## config.mk

```make
export PLATFORM = asap7
export DESIGN_NAME = dmem_arbiter_flat
export DESIGN_NICKNAME = d
export VERILOG_FILES = /design/src/rtl/dmem_arbiter_pkg.sv /design/src/rtl/dmem_arbiter_if.sv /design/src/rtl/dmem_prio_sel.sv /design/src/rtl/dmem_arbiter.sv /design/src/flat_wrapper.sv
export SDC_FILE = /design/constraint.sdc
export NUM_CORES = 1
export LEC_CHECK = 0
export CORE_UTILIZATION = 40
export CORNER = BC
export DETAILED_ROUTE_END_ITERATION = 10
export DONT_BUFFER_PORTS = 1
export PLACE_DENSITY_LB_ADDON = 0.08
export SLEW_MARGIN = 25
export SYNTH_ARGS = -nofsm -noshare
export SYNTH_HDL_FRONTEND = slang
export SYNTH_SLANG_ARGS = --single-unit
```

## constraint.sdc

```tcl
# times in ps, capacitances in fF
create_clock -name clk -period 680 [get_ports clk]
set_clock_uncertainty 15 [all_clocks]
set_input_delay 68 -clock clk [delete_from_list [all_inputs] [get_ports clk]]
set_output_delay 68 -clock clk [all_outputs]
set_load 5 [all_outputs]
```

## src/rtl/dmem_arbiter_pkg.sv

```systemverilog
// Shared definitions for the data-memory arbiter: FSM encoding, port indices and
// default bus widths.
package dmem_arbiter_pkg;

  localparam int ADDR_W_DEF = 64;
  localparam int DATA_W_DEF = 64;

  localparam logic PORT_PIPE = 1'b0;
  localparam logic PORT_LOAD = 1'b1;

  typedef enum logic {
    ST_IDLE   = 1'b0,
    ST_ACCESS = 1'b1
  } state_t;

endpackage

```

## src/rtl/dmem_arbiter_if.sv

```systemverilog
// Requester and data_memory signals of the arbiter. The slave modport is the
// arbiter's view; the master modport is the requester/memory side.
interface dmem_arbiter_if
  import dmem_arbiter_pkg::*;
#(
  parameter int ADDR_W = ADDR_W_DEF,
  parameter int DATA_W = DATA_W_DEF
);

  logic              req0;
  logic              req1;
  logic              we0;
  logic              we1;
  logic [ADDR_W-1:0] addr0;
  logic [ADDR_W-1:0] addr1;
  logic [DATA_W-1:0] wdata0;
  logic [DATA_W-1:0] wdata1;
  logic              gnt0;
  logic              gnt1;
  logic              done0;
  logic              done1;
  logic [DATA_W-1:0] rdata;
  logic              mem_en;
  logic [ADDR_W-1:0] mem_addr;
  logic [DATA_W-1:0] mem_wdata;
  logic [DATA_W-1:0] mem_rdata;

  modport slave (
    input  req0, req1, we0, we1, addr0, addr1, wdata0, wdata1, mem_rdata,
    output gnt0, gnt1, done0, done1, rdata, mem_en, mem_addr, mem_wdata
  );

  modport master (
    output req0, req1, we0, we1, addr0, addr1, wdata0, wdata1, mem_rdata,
    input  gnt0, gnt1, done0, done1, rdata, mem_en, mem_addr, mem_wdata
  );

endinterface

```

## src/rtl/dmem_prio_sel.sv

```systemverilog
// Fixed-priority winner select (pipeline port first) with a starvation counter
// that force-grants the loader port after STARVE_LIMIT consecutive losses.
module dmem_prio_sel
  import dmem_arbiter_pkg::*;
#(
  parameter int STARVE_LIMIT = 4
) (
  input  logic clk,
  input  logic rst,
  input  logic req0,
  input  logic req1,
  input  logic arb_en,
  output logic winner
);

  logic [3:0] starve_cnt;
  logic       starved;

  always_comb begin
    starved = (starve_cnt == 4'(STARVE_LIMIT));
    winner  = (req1 && (!req0 || starved)) ? PORT_LOAD : PORT_PIPE;
  end

  // Counter only moves on an actual grant; a lone port-0 request leaves it alone.
  always_ff @(posedge clk or posedge rst) begin
    if (rst) begin
      starve_cnt <= '0;
    end else if (arb_en && (req0 || req1)) begin
      if (winner == PORT_LOAD)
        starve_cnt <= '0;
      else if (req1 && !starved)
        starve_cnt <= starve_cnt + 4'd1;
    end
  end

endmodule

```

## src/rtl/dmem_arbiter.sv

```systemverilog
// Two-port arbiter in front of data_memory: grant, one-cycle memory access, done.
// Owns the memory write enable, which is high only in the ACCESS cycle of a write.
module dmem_arbiter
  import dmem_arbiter_pkg::*;
#(
  parameter int ADDR_W       = ADDR_W_DEF,
  parameter int DATA_W       = DATA_W_DEF,
  parameter int STARVE_LIMIT = 4
) (
  input  logic           clk,
  input  logic           rst,
  dmem_arbiter_if.slave  bus
);

  state_t            state;
  logic              winner;
  logic              owner;
  logic              gnt0;
  logic              gnt1;
  logic              done0;
  logic              done1;
  logic              mem_en;
  logic [ADDR_W-1:0] mem_addr;
  logic [DATA_W-1:0] mem_wdata;
  logic [DATA_W-1:0] rdata;

  dmem_prio_sel #(
    .STARVE_LIMIT (STARVE_LIMIT)
  ) u_prio_sel (
    .clk    (clk),
    .rst    (rst),
    .req0   (bus.req0),
    .req1   (bus.req1),
    .arb_en (state == ST_IDLE),
    .winner (winner)
  );

  // The memory-side registers double as the request latch: they are loaded at the
  // grant edge and hold until the next grant.
  always_ff @(posedge clk or posedge rst) begin
    if (rst) begin
      state     <= ST_IDLE;
      owner     <= PORT_PIPE;
      gnt0      <= 1'b0;
      gnt1      <= 1'b0;
      done0     <= 1'b0;
      done1     <= 1'b0;
      mem_en    <= 1'b0;
      mem_addr  <= '0;
      mem_wdata <= '0;
      rdata     <= '0;
    end else begin
      gnt0   <= 1'b0;
      gnt1   <= 1'b0;
      done0  <= 1'b0;
      done1  <= 1'b0;
      mem_en <= 1'b0;
      case (state)
        ST_IDLE: begin
          if (bus.req0 || bus.req1) begin
            owner     <= winner;
            gnt0      <= (winner == PORT_PIPE);
            gnt1      <= (winner == PORT_LOAD);
            mem_en    <= (winner == PORT_LOAD) ? bus.we1    : bus.we0;
            mem_addr  <= (winner == PORT_LOAD) ? bus.addr1  : bus.addr0;
            mem_wdata <= (winner == PORT_LOAD) ? bus.wdata1 : bus.wdata0;
            state     <= ST_ACCESS;
          end
        end
        ST_ACCESS: begin
          rdata <= bus.mem_rdata;
          done0 <= (owner == PORT_PIPE);
          done1 <= (owner == PORT_LOAD);
          state <= ST_IDLE;
        end
        default: state <= ST_IDLE;
      endcase
    end
  end

  assign bus.gnt0      = gnt0;
  assign bus.gnt1      = gnt1;
  assign bus.done0     = done0;
  assign bus.done1     = done1;
  assign bus.rdata     = rdata;
  assign bus.mem_en    = mem_en;
  assign bus.mem_addr  = mem_addr;
  assign bus.mem_wdata = mem_wdata;

endmodule
```

## src/flat_wrapper.sv

```systemverilog
// flat-port wrapper written by rule: the top's interface ports become plain ports
module dmem_arbiter_flat import dmem_arbiter_pkg::*;
#(
  parameter int ADDR_W       = ADDR_W_DEF,
  parameter int DATA_W       = DATA_W_DEF,
  parameter int STARVE_LIMIT = 4
)
  (clk, rst, bus_req0, bus_req1, bus_we0, bus_we1, bus_addr0, bus_addr1, bus_wdata0, bus_wdata1, bus_mem_rdata, bus_gnt0, bus_gnt1, bus_done0, bus_done1, bus_rdata, bus_mem_en, bus_mem_addr, bus_mem_wdata);
  dmem_arbiter_if #(.ADDR_W(ADDR_W), .DATA_W(DATA_W)) bus_i ();
  input  logic clk;
  input  logic rst;
  input wire logic [$bits(bus_i.req0)-1:0] bus_req0;
  input wire logic [$bits(bus_i.req1)-1:0] bus_req1;
  input wire logic [$bits(bus_i.we0)-1:0] bus_we0;
  input wire logic [$bits(bus_i.we1)-1:0] bus_we1;
  input wire logic [$bits(bus_i.addr0)-1:0] bus_addr0;
  input wire logic [$bits(bus_i.addr1)-1:0] bus_addr1;
  input wire logic [$bits(bus_i.wdata0)-1:0] bus_wdata0;
  input wire logic [$bits(bus_i.wdata1)-1:0] bus_wdata1;
  input wire logic [$bits(bus_i.mem_rdata)-1:0] bus_mem_rdata;
  output wire logic [$bits(bus_i.gnt0)-1:0] bus_gnt0;
  output wire logic [$bits(bus_i.gnt1)-1:0] bus_gnt1;
  output wire logic [$bits(bus_i.done0)-1:0] bus_done0;
  output wire logic [$bits(bus_i.done1)-1:0] bus_done1;
  output wire logic [$bits(bus_i.rdata)-1:0] bus_rdata;
  output wire logic [$bits(bus_i.mem_en)-1:0] bus_mem_en;
  output wire logic [$bits(bus_i.mem_addr)-1:0] bus_mem_addr;
  output wire logic [$bits(bus_i.mem_wdata)-1:0] bus_mem_wdata;
  assign bus_i.req0 = bus_req0;
  assign bus_i.req1 = bus_req1;
  assign bus_i.we0 = bus_we0;
  assign bus_i.we1 = bus_we1;
  assign bus_i.addr0 = bus_addr0;
  assign bus_i.addr1 = bus_addr1;
  assign bus_i.wdata0 = bus_wdata0;
  assign bus_i.wdata1 = bus_wdata1;
  assign bus_i.mem_rdata = bus_mem_rdata;
  assign bus_gnt0 = bus_i.gnt0;
  assign bus_gnt1 = bus_i.gnt1;
  assign bus_done0 = bus_i.done0;
  assign bus_done1 = bus_i.done1;
  assign bus_rdata = bus_i.rdata;
  assign bus_mem_en = bus_i.mem_en;
  assign bus_mem_addr = bus_i.mem_addr;
  assign bus_mem_wdata = bus_i.mem_wdata;
  dmem_arbiter #(.ADDR_W(ADDR_W), .DATA_W(DATA_W), .STARVE_LIMIT(STARVE_LIMIT)) u_core (.clk(clk), .rst(rst), .bus(bus_i));
endmodule
```

* After elaboration in Yosys (flattened, before gate mapping)
Index checks and enable logic that the tools add are counted.
Cells by class: eq/ne operators 1, multiplexer cells 16, bitwise gates (word level) 3, $add $sub $neg 1, reduce and logical (&&, ||, !) cells 10
Operator list (number):
- 64-bit two-way mux | 2
- 1-bit two-way mux | 11
- 4-bit two-way mux | 2
- 4-bit by 1-bit adder with 4-bit output, second input constant | 1
- 4-bit by 3-bit == test with 1-bit output, second input constant | 1
- 2-bit AND reduction | 2
- 1-bit logical AND | 3
- 1-bit inverter | 3
- 1-bit zero test | 2
- 1-bit logical OR | 2
- 1-bit one-hot mux with 2 select lines | 1
- 2-bit nonzero test | 1
Storage, ports and cells: flip-flop bits (word level) 203, output and inout bits 197, bits of input ports 326, logic and storage cells 42

* Logic depth before layout (Yosys ltp)
Gate-level depths: netlist (run 1).
depth in word-level cells 7, depth in mapped cells 6, gate-level depth less buffers 4

* Modules after synthesis
A second synthesis (run 1) with hierarchy kept.
Second synthesis, totals: cells, all modules 1152, area total of the unflattened synthesis 152.186 µm²
Modules (own cells, without submodules):
- dmem_arbiter | sequential area each 75.437 µm², area an instance 148.337 µm², instances 1, cells each 1121
- dmem_prio_sel | sequential area each 1.516 µm², area an instance 3.849 µm², instances 1, cells each 31

* Worst setup path before layout (run 1)
Ideal clock, no wire load.
kind input port to flip-flop, start input port bus_req1, end register u_core.mem_addr[10], in the netlist u_core.bus.mem_addr[10], buffers on the path 3, slack 472.9 ps, setup time 14.8 ps, required time 650.2 ps, stages 6, data arrival time 177.2 ps, path through BUFx3 > AND2x2 > AND2x4 > BUFx12f > BUFx6f > AO221x2
Between the ends: word-level cells in the longest chain between the ends 3, elaborated cells between the ends (all ways) 5, classes of those cells mux: 2; reduce/logical: 3
RTL lines:
- from (decl) | RTL line flat_wrapper.sv:13 | input wire logic [$bits(bus_i.req1)-1:0] bus_req1;
- 1-bit logical AND | RTL line dmem_prio_sel.sv:21 | winner = (req1 && (!req0 || starved)) ? PORT_LOAD : PORT_PIPE;
- 1-bit two-way mux | RTL line dmem_prio_sel.sv:21
- 64-bit two-way mux | RTL line dmem_arbiter.sv:65 | mem_addr <= (winner == PORT_LOAD) ? bus.addr1 : bus.addr0;
- to (signal assigned) | RTL line dmem_arbiter.sv:65
- to (decl) | RTL line dmem_arbiter.sv:23 | logic [ADDR_W-1:0] mem_addr;
Several ways; a longest one is shown, not always the timed one. A chain may end at the register's enable or synchronous reset.

* Worst setup path after layout (run 1)
start register u_core.state, end register u_core.mem_wdata[38], in the netlist u_core.bus.mem_wdata[38]
Between the ends: word-level cells in the longest chain between the ends 2
RTL lines:
- from (decl) | RTL line dmem_arbiter.sv:15 | state_t state;
- from (signal assigned) | RTL line dmem_arbiter.sv:42 | state <= ST_IDLE;
- from (signal assigned) | RTL line dmem_arbiter.sv:67 | state <= ST_ACCESS;
- from (signal assigned) | RTL line dmem_arbiter.sv:74 | state <= ST_IDLE;
- 1-bit inverter (no line)
- 2-bit AND reduction (no line)
- to (signal assigned) | RTL line dmem_arbiter.sv:66 | mem_wdata <= (winner == PORT_LOAD) ? bus.wdata1 : bus.wdata0;
- to (decl) | RTL line dmem_arbiter.sv:24 | logic [DATA_W-1:0] mem_wdata;
Every way passes these cells.

==> impl_metrics.ini, run 1 <==
[floorplanning]
die_y_microns = 20.56
initial_core_util_pct = 40.53
num_rows = 68
design.portCount = 523
coreArea_sq_um = 340.1
die_area_sq_um = 422.8
die-width_microns = 20.56

[placed_design]
io_buffers = 0
routabilityCongestion = 0.5778
hpwl_microns = 2693
placed_cell_area_sq_um = 146.0

[route]
via_per_inst = 6.657
final_antenna_net_count = 0
drc = 0
dr.pass1.iters = 4
num_vias = 11630
first_iter_violations = 531
wire_per_inst_microns = 2.358
wirelength_microns = 4119

[setup_path]
startpoint_type = register
worst_ep_required_time_ps = 730
end_kind = register
crit_path_max_fanout = 134
worstPathArrival_ps = 395
crit_type = register to register

[yosys]
synth_area_leaders = DFFASRHQNx1 (56%), AO221x2 (13%), AND2x2 (8.3%)
ys_warn_count = 1
yosysTopAreaCell = DFFASRHQNx1
synth_cell_types = 21
ys_seq_area_share_pct = 55.83
synth_seq_cells = 203
synth_cells = 878
post_synth.cell_area_avg_sq_um = 0.1570
synth_area_sq_um = 137.8
synth_top_area_share_pct = 55.83

[clock_network]
cts_htree_levels = 1
cts_buffers = 25
clkTransAtPathRegs_ps = 12
cts_root_buffer = BUFx4
worstSkewPairLatency_ps = 72
cts_tree = built
cts.sinks = 203
clockBufferDepth = 3
cts.repair.resized = 0

[cells_and_area]
n_antenna_cell = 0
fin_nets = 1920
final_area_sq_um = 192.3
fillers = 1749
drive_above_1_share_pct = 55.68
area_growth_pct = 39.50
final_util_pct = 56.54

[sta]
max-slew-margin-rel_pct = 24.76
setup_violations = 0
max_freq_mhz = 2899
worst_pin_slew_ps = 240.8
maxSlewViolCount = 0
final_hold_viol_count = 0
min_period_ps = 344.9
period_share_pct = 50.73
setup_tns_ps = 0
rsz0062_at_grt = false

[run_status]
outcome = finished clean

[power_and_ir_drop]
p_leak_nw = 87.97
powerDensity_mw_per_mm2 = 8006
ir_drop_mv = 1.759

[global_routing]
grt_pass1_wl_microns = 5574
grt_pass1_vias = 9369
grt_usage_pct = 10.44
overflow = 0
grt_max_degree = 135

[job]
drv_cap = 0

[worst_hold_path]
hold_path.class = input pin to register
critical path: stages, from the launching register on:
cell and delay (ps):
DFFASRHQNx1 42, BUFx6f 47, OAI21x1 30, BUFx6f 29, BUFx16f 35, AND2x2 35, AO221x2 26, BUFx2 15
Yosys cell counts:
cell type / n
AND2x2: 131
AND2x4: 1
AND4x1: 3
AND5x1: 1
AO21x1: 7
AO221x1: 18
AO221x2: 110
AO31x2: 1
AOI21x1: 1
BUFx12f: 1
BUFx2: 30
BUFx3: 15
BUFx6f: 12
DFFASRHQNx1: 203
INVx1: 205
NAND2x1: 66
NOR2x1: 3
OA21x2: 64
OAI21x1: 3
OR3x1: 2
TIEHIx1: 1
registers in the layout (all words and copies together), names as in the netlist:
register	flops
u_core.bus.mem_wdata	64
u_core.bus.mem_addr	64
u_core.bus.gnt1	1
u_core.owner	1
u_core.bus.mem_en	1
u_core.bus.done1	1
u_core.u_prio_sel.starve_cnt	4
u_core.state	1
u_core.bus.rdata	64
u_core.bus.gnt0	1
u_core.bus.done0	1
report_power, final:
part	switching, mW	internal, mW	total [mW]
clock network	0.164	0.226	0.390
registers	0.0402	0.506	0.546
logic	0.341	0.263	0.603
total	0.545	0.994	1.54
cells by family after synthesis:
group                  after synthesis  share of synthesized area (%)
AOI/OAI and AO/OA                  204                          20.40
and+or+nand+nor                    207                          13.23
DFF                                203                          55.83
other                                1                        0.03174
buffers and inverters              263                          10.50
per-stage QoR:
step	setup slack [ps]	cells	hold WS (ps)	power, mW
after global placement	360.3	1165	21.24	1.012
after detailed placement	356.0	1165	21.63	1.013
after global routing	312.9	1747	-2.438	1.584
final	335.1	1747	2.202	1.539
after CTS	340.5	1452	-17.63	1.471
after floorplan	212.9	1080	20.77	0.9884
area by class of cell:
cell class	count	area, sq um	area share, %
multi-input cells	411	46.35	24.11
repair buffers	545	40.81	21.23
clock buffers	42	6.167	3.208
clock inverters	2	0.1458	0.07583
inverters	205	8.996	4.679
well taps	136	3.966	2.063
flip-flops and latches	203	76.95	40.02
tie cells	203	8.879	4.618
what timing repair did:
| action | 4_1_cts | 5_1_grt |
|---|---|---|
| setup buffers | 0 | 0 |
| endpoints found under the hold margin | 236 | 148 |
| hold buffers | 243 | 292 |
cells in the final DEF (no fill, tap or decap), types with 2 or more instances in the layout:
| cell type | instances |
|---|---|
| OR3x1 | 2 |
| INVx1 | 204 |
| AND2x2 | 131 |
| OA21x2 | 64 |
| BUFx6f | 4 |
| NAND2x1 | 66 |
| BUFx16f | 3 |
| BUFx4 | 3 |
| NOR2x1 | 3 |
| BUFx3 | 3 |
| TIEHIx1 | 203 |
| OAI21x1 | 3 |
| AO221x1 | 18 |
| AO221x2 | 110 |
| DFFASRHQNx1 | 203 |
| AO21x1 | 7 |
| BUFx2 | 545 |
| BUFx8 | 28 |
| INVx3 | 3 |
| AND4x1 | 3 |
path summary, 6_finish.rpt:
kind                       cells after the start           from                        to  slack [ps]
setup / recovery                               7   u_core.state  u_core.bus.mem_wdata[38]         335
hold / removal                                 2  bus_wdata1[5]   u_core.bus.mem_wdata[5]           2
setup reg to reg                               7   u_core.state  u_core.bus.mem_wdata[38]         335
hold reg to reg                                1   u_core.owner          u_core.bus.done1          20
max in group asynchronous                      5            rst      u_core.bus.rdata[12]         512
min in group asynchronous                      3            rst   u_core.bus.mem_addr[40]          10
per-layer routing:
metal	GRT usage (%)	wire [microns]	vias up
M1	-	-	4086
M2	20.20	1229	5959
M3	18.63	1897	1243
M4	7.531	674	341
M5	5.846	317	0
M6	0	0	0
M7	0	0	-
Power figures use the tool's default switching activity.
==> run 2: changes to the inputs <==
==> constraint.sdc (replaced) <==
# times in ps, capacitances in fF
create_clock -name clk -period 300 [get_ports clk]
set_clock_uncertainty 15 [all_clocks]
set_input_delay 30 -clock clk [delete_from_list [all_inputs] [get_ports clk]]
set_output_delay 30 -clock clk [all_outputs]
set_load 5 [all_outputs]
==> run 2 against run 1 <==
  * The flow now finishes with violations (negative hold slack)
  * Final cell count is essentially flat
  * First-iteration DRC count shrank 0.19%
  * Setup slack got worse by 320 ps
  * Clock-buffer cell count fell by 4
  * Via count up 0.12%
  * Critical endpoint is now u_core.bus.mem_addr[55]
  * Largest cell class unchanged
  * Highest routed layer unchanged
==> impl_metrics.ini, run 2 (synthesis results as in run 1) <==
[run_status]
outcome = finished with violations
violations = negative hold slack

[setup_path]
slowest_delay_ps = 56
rrSetupSlack_ps = 15
r2r_start = u_core.u_prio_sel.starve_cnt[0]
crit_path_max_fanout = 77
startpoint_type = register
end_kind = register
crit_top_cell = BUFx2
rr_endpoint = u_core.bus.mem_addr[55]
worstPathArrival_ps = 328
ff2ff_path_depth = 8
slowest_stage = DFFASRHQNx1
crit_type = register to register
worst_ep_required_time_ps = 343
crit_chain = AND2x2 -> AO31x2 -> AOI21x1 -> BUFx6f -> AO221x2 -> BUFx2 -> BUFx2 -> BUFx2

[sta]
max_freq_mhz = 3515
setup_violations = 0
max-slew-margin-rel_pct = 18.58
maxSlewViolCount = 0
setup_slack_ps = 15.47
final_hold_viol_count = 178
worst_pin_slew_ps = 260.5
period_share_pct = 94.84
min_period_ps = 284.5
setup_tns_ps = 0
whs_ps = -50.22
rsz0062_at_grt = false

[cells_and_area]
n_antenna_cell = 0
drive_above_1_share_pct = 55.65
final_area_sq_um = 191.6
fin_nets = 1924
layout_commonest_cell = BUFx2
final_cell_mix = BUFx2 (546), INVx1 (204), DFFASRHQNx1 (203), TIEHIx1 (203), AND2x2 (131)
final_cells = 1746
top_regs = u_core.bus.mem_addr (64), u_core.bus.mem_wdata (64), u_core.bus.rdata (64)
final_util_pct = 56.34
area_growth_pct = 39.01

[placed_design]
hpwl_microns = 2727
io_buffers = 0
dp_slack_ps = 62.59
dp_cells = 1171
placed_cell_area_sq_um = 146.9
routabilityCongestion = 0.5964

[clock_network]
cts.sinks = 203
cts_root_buffer = BUFx4
cts_tree = built
cts_buffers = 24
cts_htree_levels = 1
clockBufferDepth = 3
cts.repair.resized = 0
worstSkewPairLatency_ps = 70
clkTransAtPathRegs_ps = 12

[global_routing]
grt_use_m4_pct = 6.857
grt_usage_pct = 10.34
grt_pass1_vias = 9436
grt-busiest-layer = M2
overflow = 0
grt_pass1_wl_microns = 5507
grt_use_m3_pct = 17.85
grt_max_degree = 133
grt_use_m2_pct = 21.11

[floorplanning]
initial_core_util_pct = 40.53
die_area_sq_um = 422.8
die_y_microns = 20.56
design.portCount = 523
die-width_microns = 20.56
num_rows = 68
coreArea_sq_um = 340.1

[route]
via_per_inst = 6.668
dr.pass1.iters = 4
final_antenna_net_count = 0
num_vias = 11640
wirelength_microns = 4060
first_iter_violations = 530
wire_per_inst_microns = 2.325
drc = 0

[power_and_ir_drop]
ir_drop_mv = 3.836
p_leak_nw = 87.43
powerDensity_mw_per_mm2 = 17990

[worst_hold_path]
hold_path_depth = 1
hold_path.class = input pin to register
worstHoldStart = bus_wdata1[27]
whs_endpoint = u_core.bus.mem_wdata[27]

[job]
drv_cap = 0
run 2: report_power, final:
part / internal [mW] / leakage (nW) / switching [mW]
Combinational: 0.625 / 59.0 / 0.782
Sequential: 1.15 / 23.8 / 0.0896
Clock: 0.452 / 4.58 / 0.351
run 2: repair_timing:
action | CTS | global route
setup endpoints to repair | 0 | 0
endpoints found under the hold margin | 258 | 257
hold buffers | 244 | 293
setup buffers | 0 | 0
run 2: cell type report:
type	count	area (sq um)
Multi-Input combinational cell	411	46.35
Tie cell	203	8.879
Fill cell	1739	148.5
Inverter	205	9.010
Clock buffer	38	5.511
Sequential cell	203	76.95
Tap cell	136	3.966
Timing Repair Buffer	550	40.93
run 2: critical path, delay by kind of cell (launching register included):
family / cells / cell delay (ps)
buffers and inverters: 4 / 60
and+or+nand+nor: 1 / 25
DFF: 1 / 56
AOI/OAI and AO/OA: 3 / 78
run 2: metrics by stage:
step                      power, mW  hold slack, ps
after floorplan               2.232           19.43
after global placement        2.297           19.55
after detailed placement      2.302           19.61
after CTS                     3.265          -55.25
after global routing          3.552          -56.20
final                         3.447          -50.22
run 2: metal layers:
layer  part of all wire (%)  wire length (microns)
M3                       44                   1767
M6                        0                      0
M2                       32                   1311
M7                        0                      0
M4                       16                    648
M5                      8.2                    332
run 2: how the worst max path moves through the flow:
| stage | startpoint | endpoint | slack, ps | cells past startpoint |
|---|---|---|---|---|
| after CTS | u_core.u_prio_sel.starve_cnt[0] | u_core.bus.mem_addr[24] | 49 | 6 |
| after global placement | u_core.u_prio_sel.starve_cnt[0] | u_core.bus.mem_addr[30] | 59 | 5 |
| after detailed placement | u_core.u_prio_sel.starve_cnt[0] | u_core.bus.mem_addr[12] | 63 | 5 |
| after global routing | u_core.u_prio_sel.starve_cnt[0] | u_core.bus.mem_addr[55] | 0.8 | 8 |
| final | u_core.u_prio_sel.starve_cnt[0] | u_core.bus.mem_addr[55] | 15 | 8 |
| after floorplan | rst | u_core.bus.done0 | 68 | 1 |
==> run 3: changes to the inputs <==
--- a/config.mk
+++ b/config.mk
@@ -5,6 +5,9 @@
 export SDC_FILE = /design/constraint.sdc
 export NUM_CORES = 1
 export LEC_CHECK = 0
+export CELL_PAD_IN_SITES_DETAIL_PLACEMENT = 1
+export CELL_PAD_IN_SITES_GLOBAL_PLACEMENT = 1
+export CORE_ASPECT_RATIO = 1.2
 export CORE_UTILIZATION = 40
 export CORNER = BC
 export DETAILED_ROUTE_END_ITERATION = 10
==> run 3 against run 2 <==
  * The flow finishes with violations (negative hold slack, max-slew violations, negative setup slack)
  * Total power up 3.0%
  * Final cell count increased by 1.3%
  * Die area barely moved
  * Global-route usage rose by 0.43 points
==> impl_metrics.ini, run 3 (synthesis results as in run 1) <==
[clock_network]
worstSkewPairLatency_ps = 71
cts_htree_levels = 1
cts_buffers = 24
cts_root_buffer = BUFx4
clockBufferDepth = 3
post-cts-setup-buffer-count = 0
cts.repair.resized = 0
cts_tree = built
clkTransAtPathRegs_ps = 12
postCtsHoldBufs = 246
cts.sinks = 203

[route]
final_antenna_net_count = 0
dr.pass1.iters = 4
first_iter_violations = 494
num_vias = 11740
wirelength_microns = 4530
via_per_inst = 6.641
drc = 0
wire_per_inst_microns = 2.562

[placed_design]
routabilityCongestion = 0.5877
placed_cell_area_sq_um = 147.3
io_buffers = 0
hpwl_microns = 2800

[cells_and_area]
drive_above_1_share_pct = 55.87
layout_commonest_cell = BUFx2
final_util_pct = 56.45
final_area_sq_um = 193.2
fillers = 2481
area_growth_pct = 40.18
top_regs = u_core.bus.mem_addr (64), u_core.bus.mem_wdata (64), u_core.bus.rdata (64)
n_antenna_cell = 0
final_cell_mix = BUFx2 (551), INVx1 (204), DFFASRHQNx1 (203), TIEHIx1 (203), AND2x2 (131)
fin_nets = 1928

[setup_path]
worstPathArrival_ps = 391
crit_type = register to register
crit_path_max_fanout = 130
end_kind = register
startpoint_type = register
worst_ep_required_time_ps = 342

[floorplanning]
initial_core_util_pct = 40.27
num_rows = 75
die_area_sq_um = 423.1
design.portCount = 523
die-width_microns = 18.95
die_y_microns = 22.33
coreArea_sq_um = 342.3

[power_and_ir_drop]
swShare_pct = 35.45
powerDensity_mw_per_mm2 = 18380
seqPwrFrac_pct = 35.0
p_total_mw = 3.550
power_switching_mw = 1.259
comb_power_share_pct = 40.6
p_int_mw = 2.292
ir_drop_mv = 4.650
p_leak_nw = 88.44
power_frac_clock_pct = 24.4

[sta]
min_period_ps = 348.7
final_hold_viol_count = 182
setup_violations = 25
maxSlewViolCount = 51
whs_ps = -49.57
period_share_pct = 116.2
max-slew-margin-rel_pct = -19.06
max_freq_mhz = 2867
worst_pin_slew_ps = 381.0
setup_slack_ps = -48.74

[run_status]
violations = negative hold slack, max-slew violations, negative setup slack
outcome = finished with violations

[job]
drv_cap = 0

[global_routing]
grt_max_degree = 131
overflow = 0
grt_pass1_wl_microns = 5732
grt_pass1_vias = 9851
grt_usage_pct = 10.76

[worst_hold_path]
hold_path.class = input pin to register
-- run 3: final timing paths --
kind                            slack (ps)  cells past startpoint                       end            from
worst min-delay path                   -50                      1  u_core.bus.mem_wdata[14]  bus_wdata1[14]
worst max-delay path                   -49                      6      u_core.bus.rdata[37]    u_core.state
min in group asynchronous                9                      6           u_core.bus.gnt0             rst
worst max register to register         -49                      6      u_core.bus.rdata[37]    u_core.state
max in group asynchronous              194                      5   u_core.bus.mem_addr[35]             rst
worst min register to register          20                      1          u_core.bus.done1    u_core.owner
-- run 3: metal layers --
layer,track usage (%),routed length (microns),up-vias
M1,-,-,4101
M2,21.03,1409,6219
M3,19.54,2096,1095
M4,7.881,709,323
M5,5.426,310,2
M6,0,0,2
M7,0,3,-
-- run 3: per-stage QoR --
stage,instances,hold slack [ps],TNS (ps),setup slack (ps)
global route,1768,-56.79,-4.525,-4.525
detailed placement,1184,19.59,0,56.19
CTS,1472,-54.99,0,43.30
finish,1768,-49.57,-433.0,-48.74
global placement,1184,19.51,0,58.22
floorplan,1080,19.43,0,67.59
-- run 3: final cells by class --
class                      instances  area, sq um  share of cell area (%)
sequential                       203        76.95                   39.83
multi-input combinational        411        46.35                   23.99
timing repair buffer             554        41.51                   21.49
inverter                         205        9.010                   4.664
tie                              203        8.879                   4.596
clock buffer                      41        6.051                   3.132
tap                              150        4.374                   2.264
clock inverter                     1      0.07290                 0.03773
-- run 3: power by group through the flow --
stage / logic, mW / clock network (mW) / registers [mW]
after global routing: 1.49 / 0.912 / 1.25
after global placement: 1.05 / 0 / 1.25
after CTS: 1.22 / 0.879 / 1.24
final: 1.44 / 0.867 / 1.24
after detailed placement: 1.05 / 0 / 1.26
after floorplan: 0.980 / 0 / 1.25
-- run 3: critical path, stage by stage (launching register included) --
cell and delay (ps):
DFFASRHQNx1 57, BUFx6f 32, NAND2x1 53, OA21x2 22, BUFx2 15, BUFx2 12, BUFx2 13
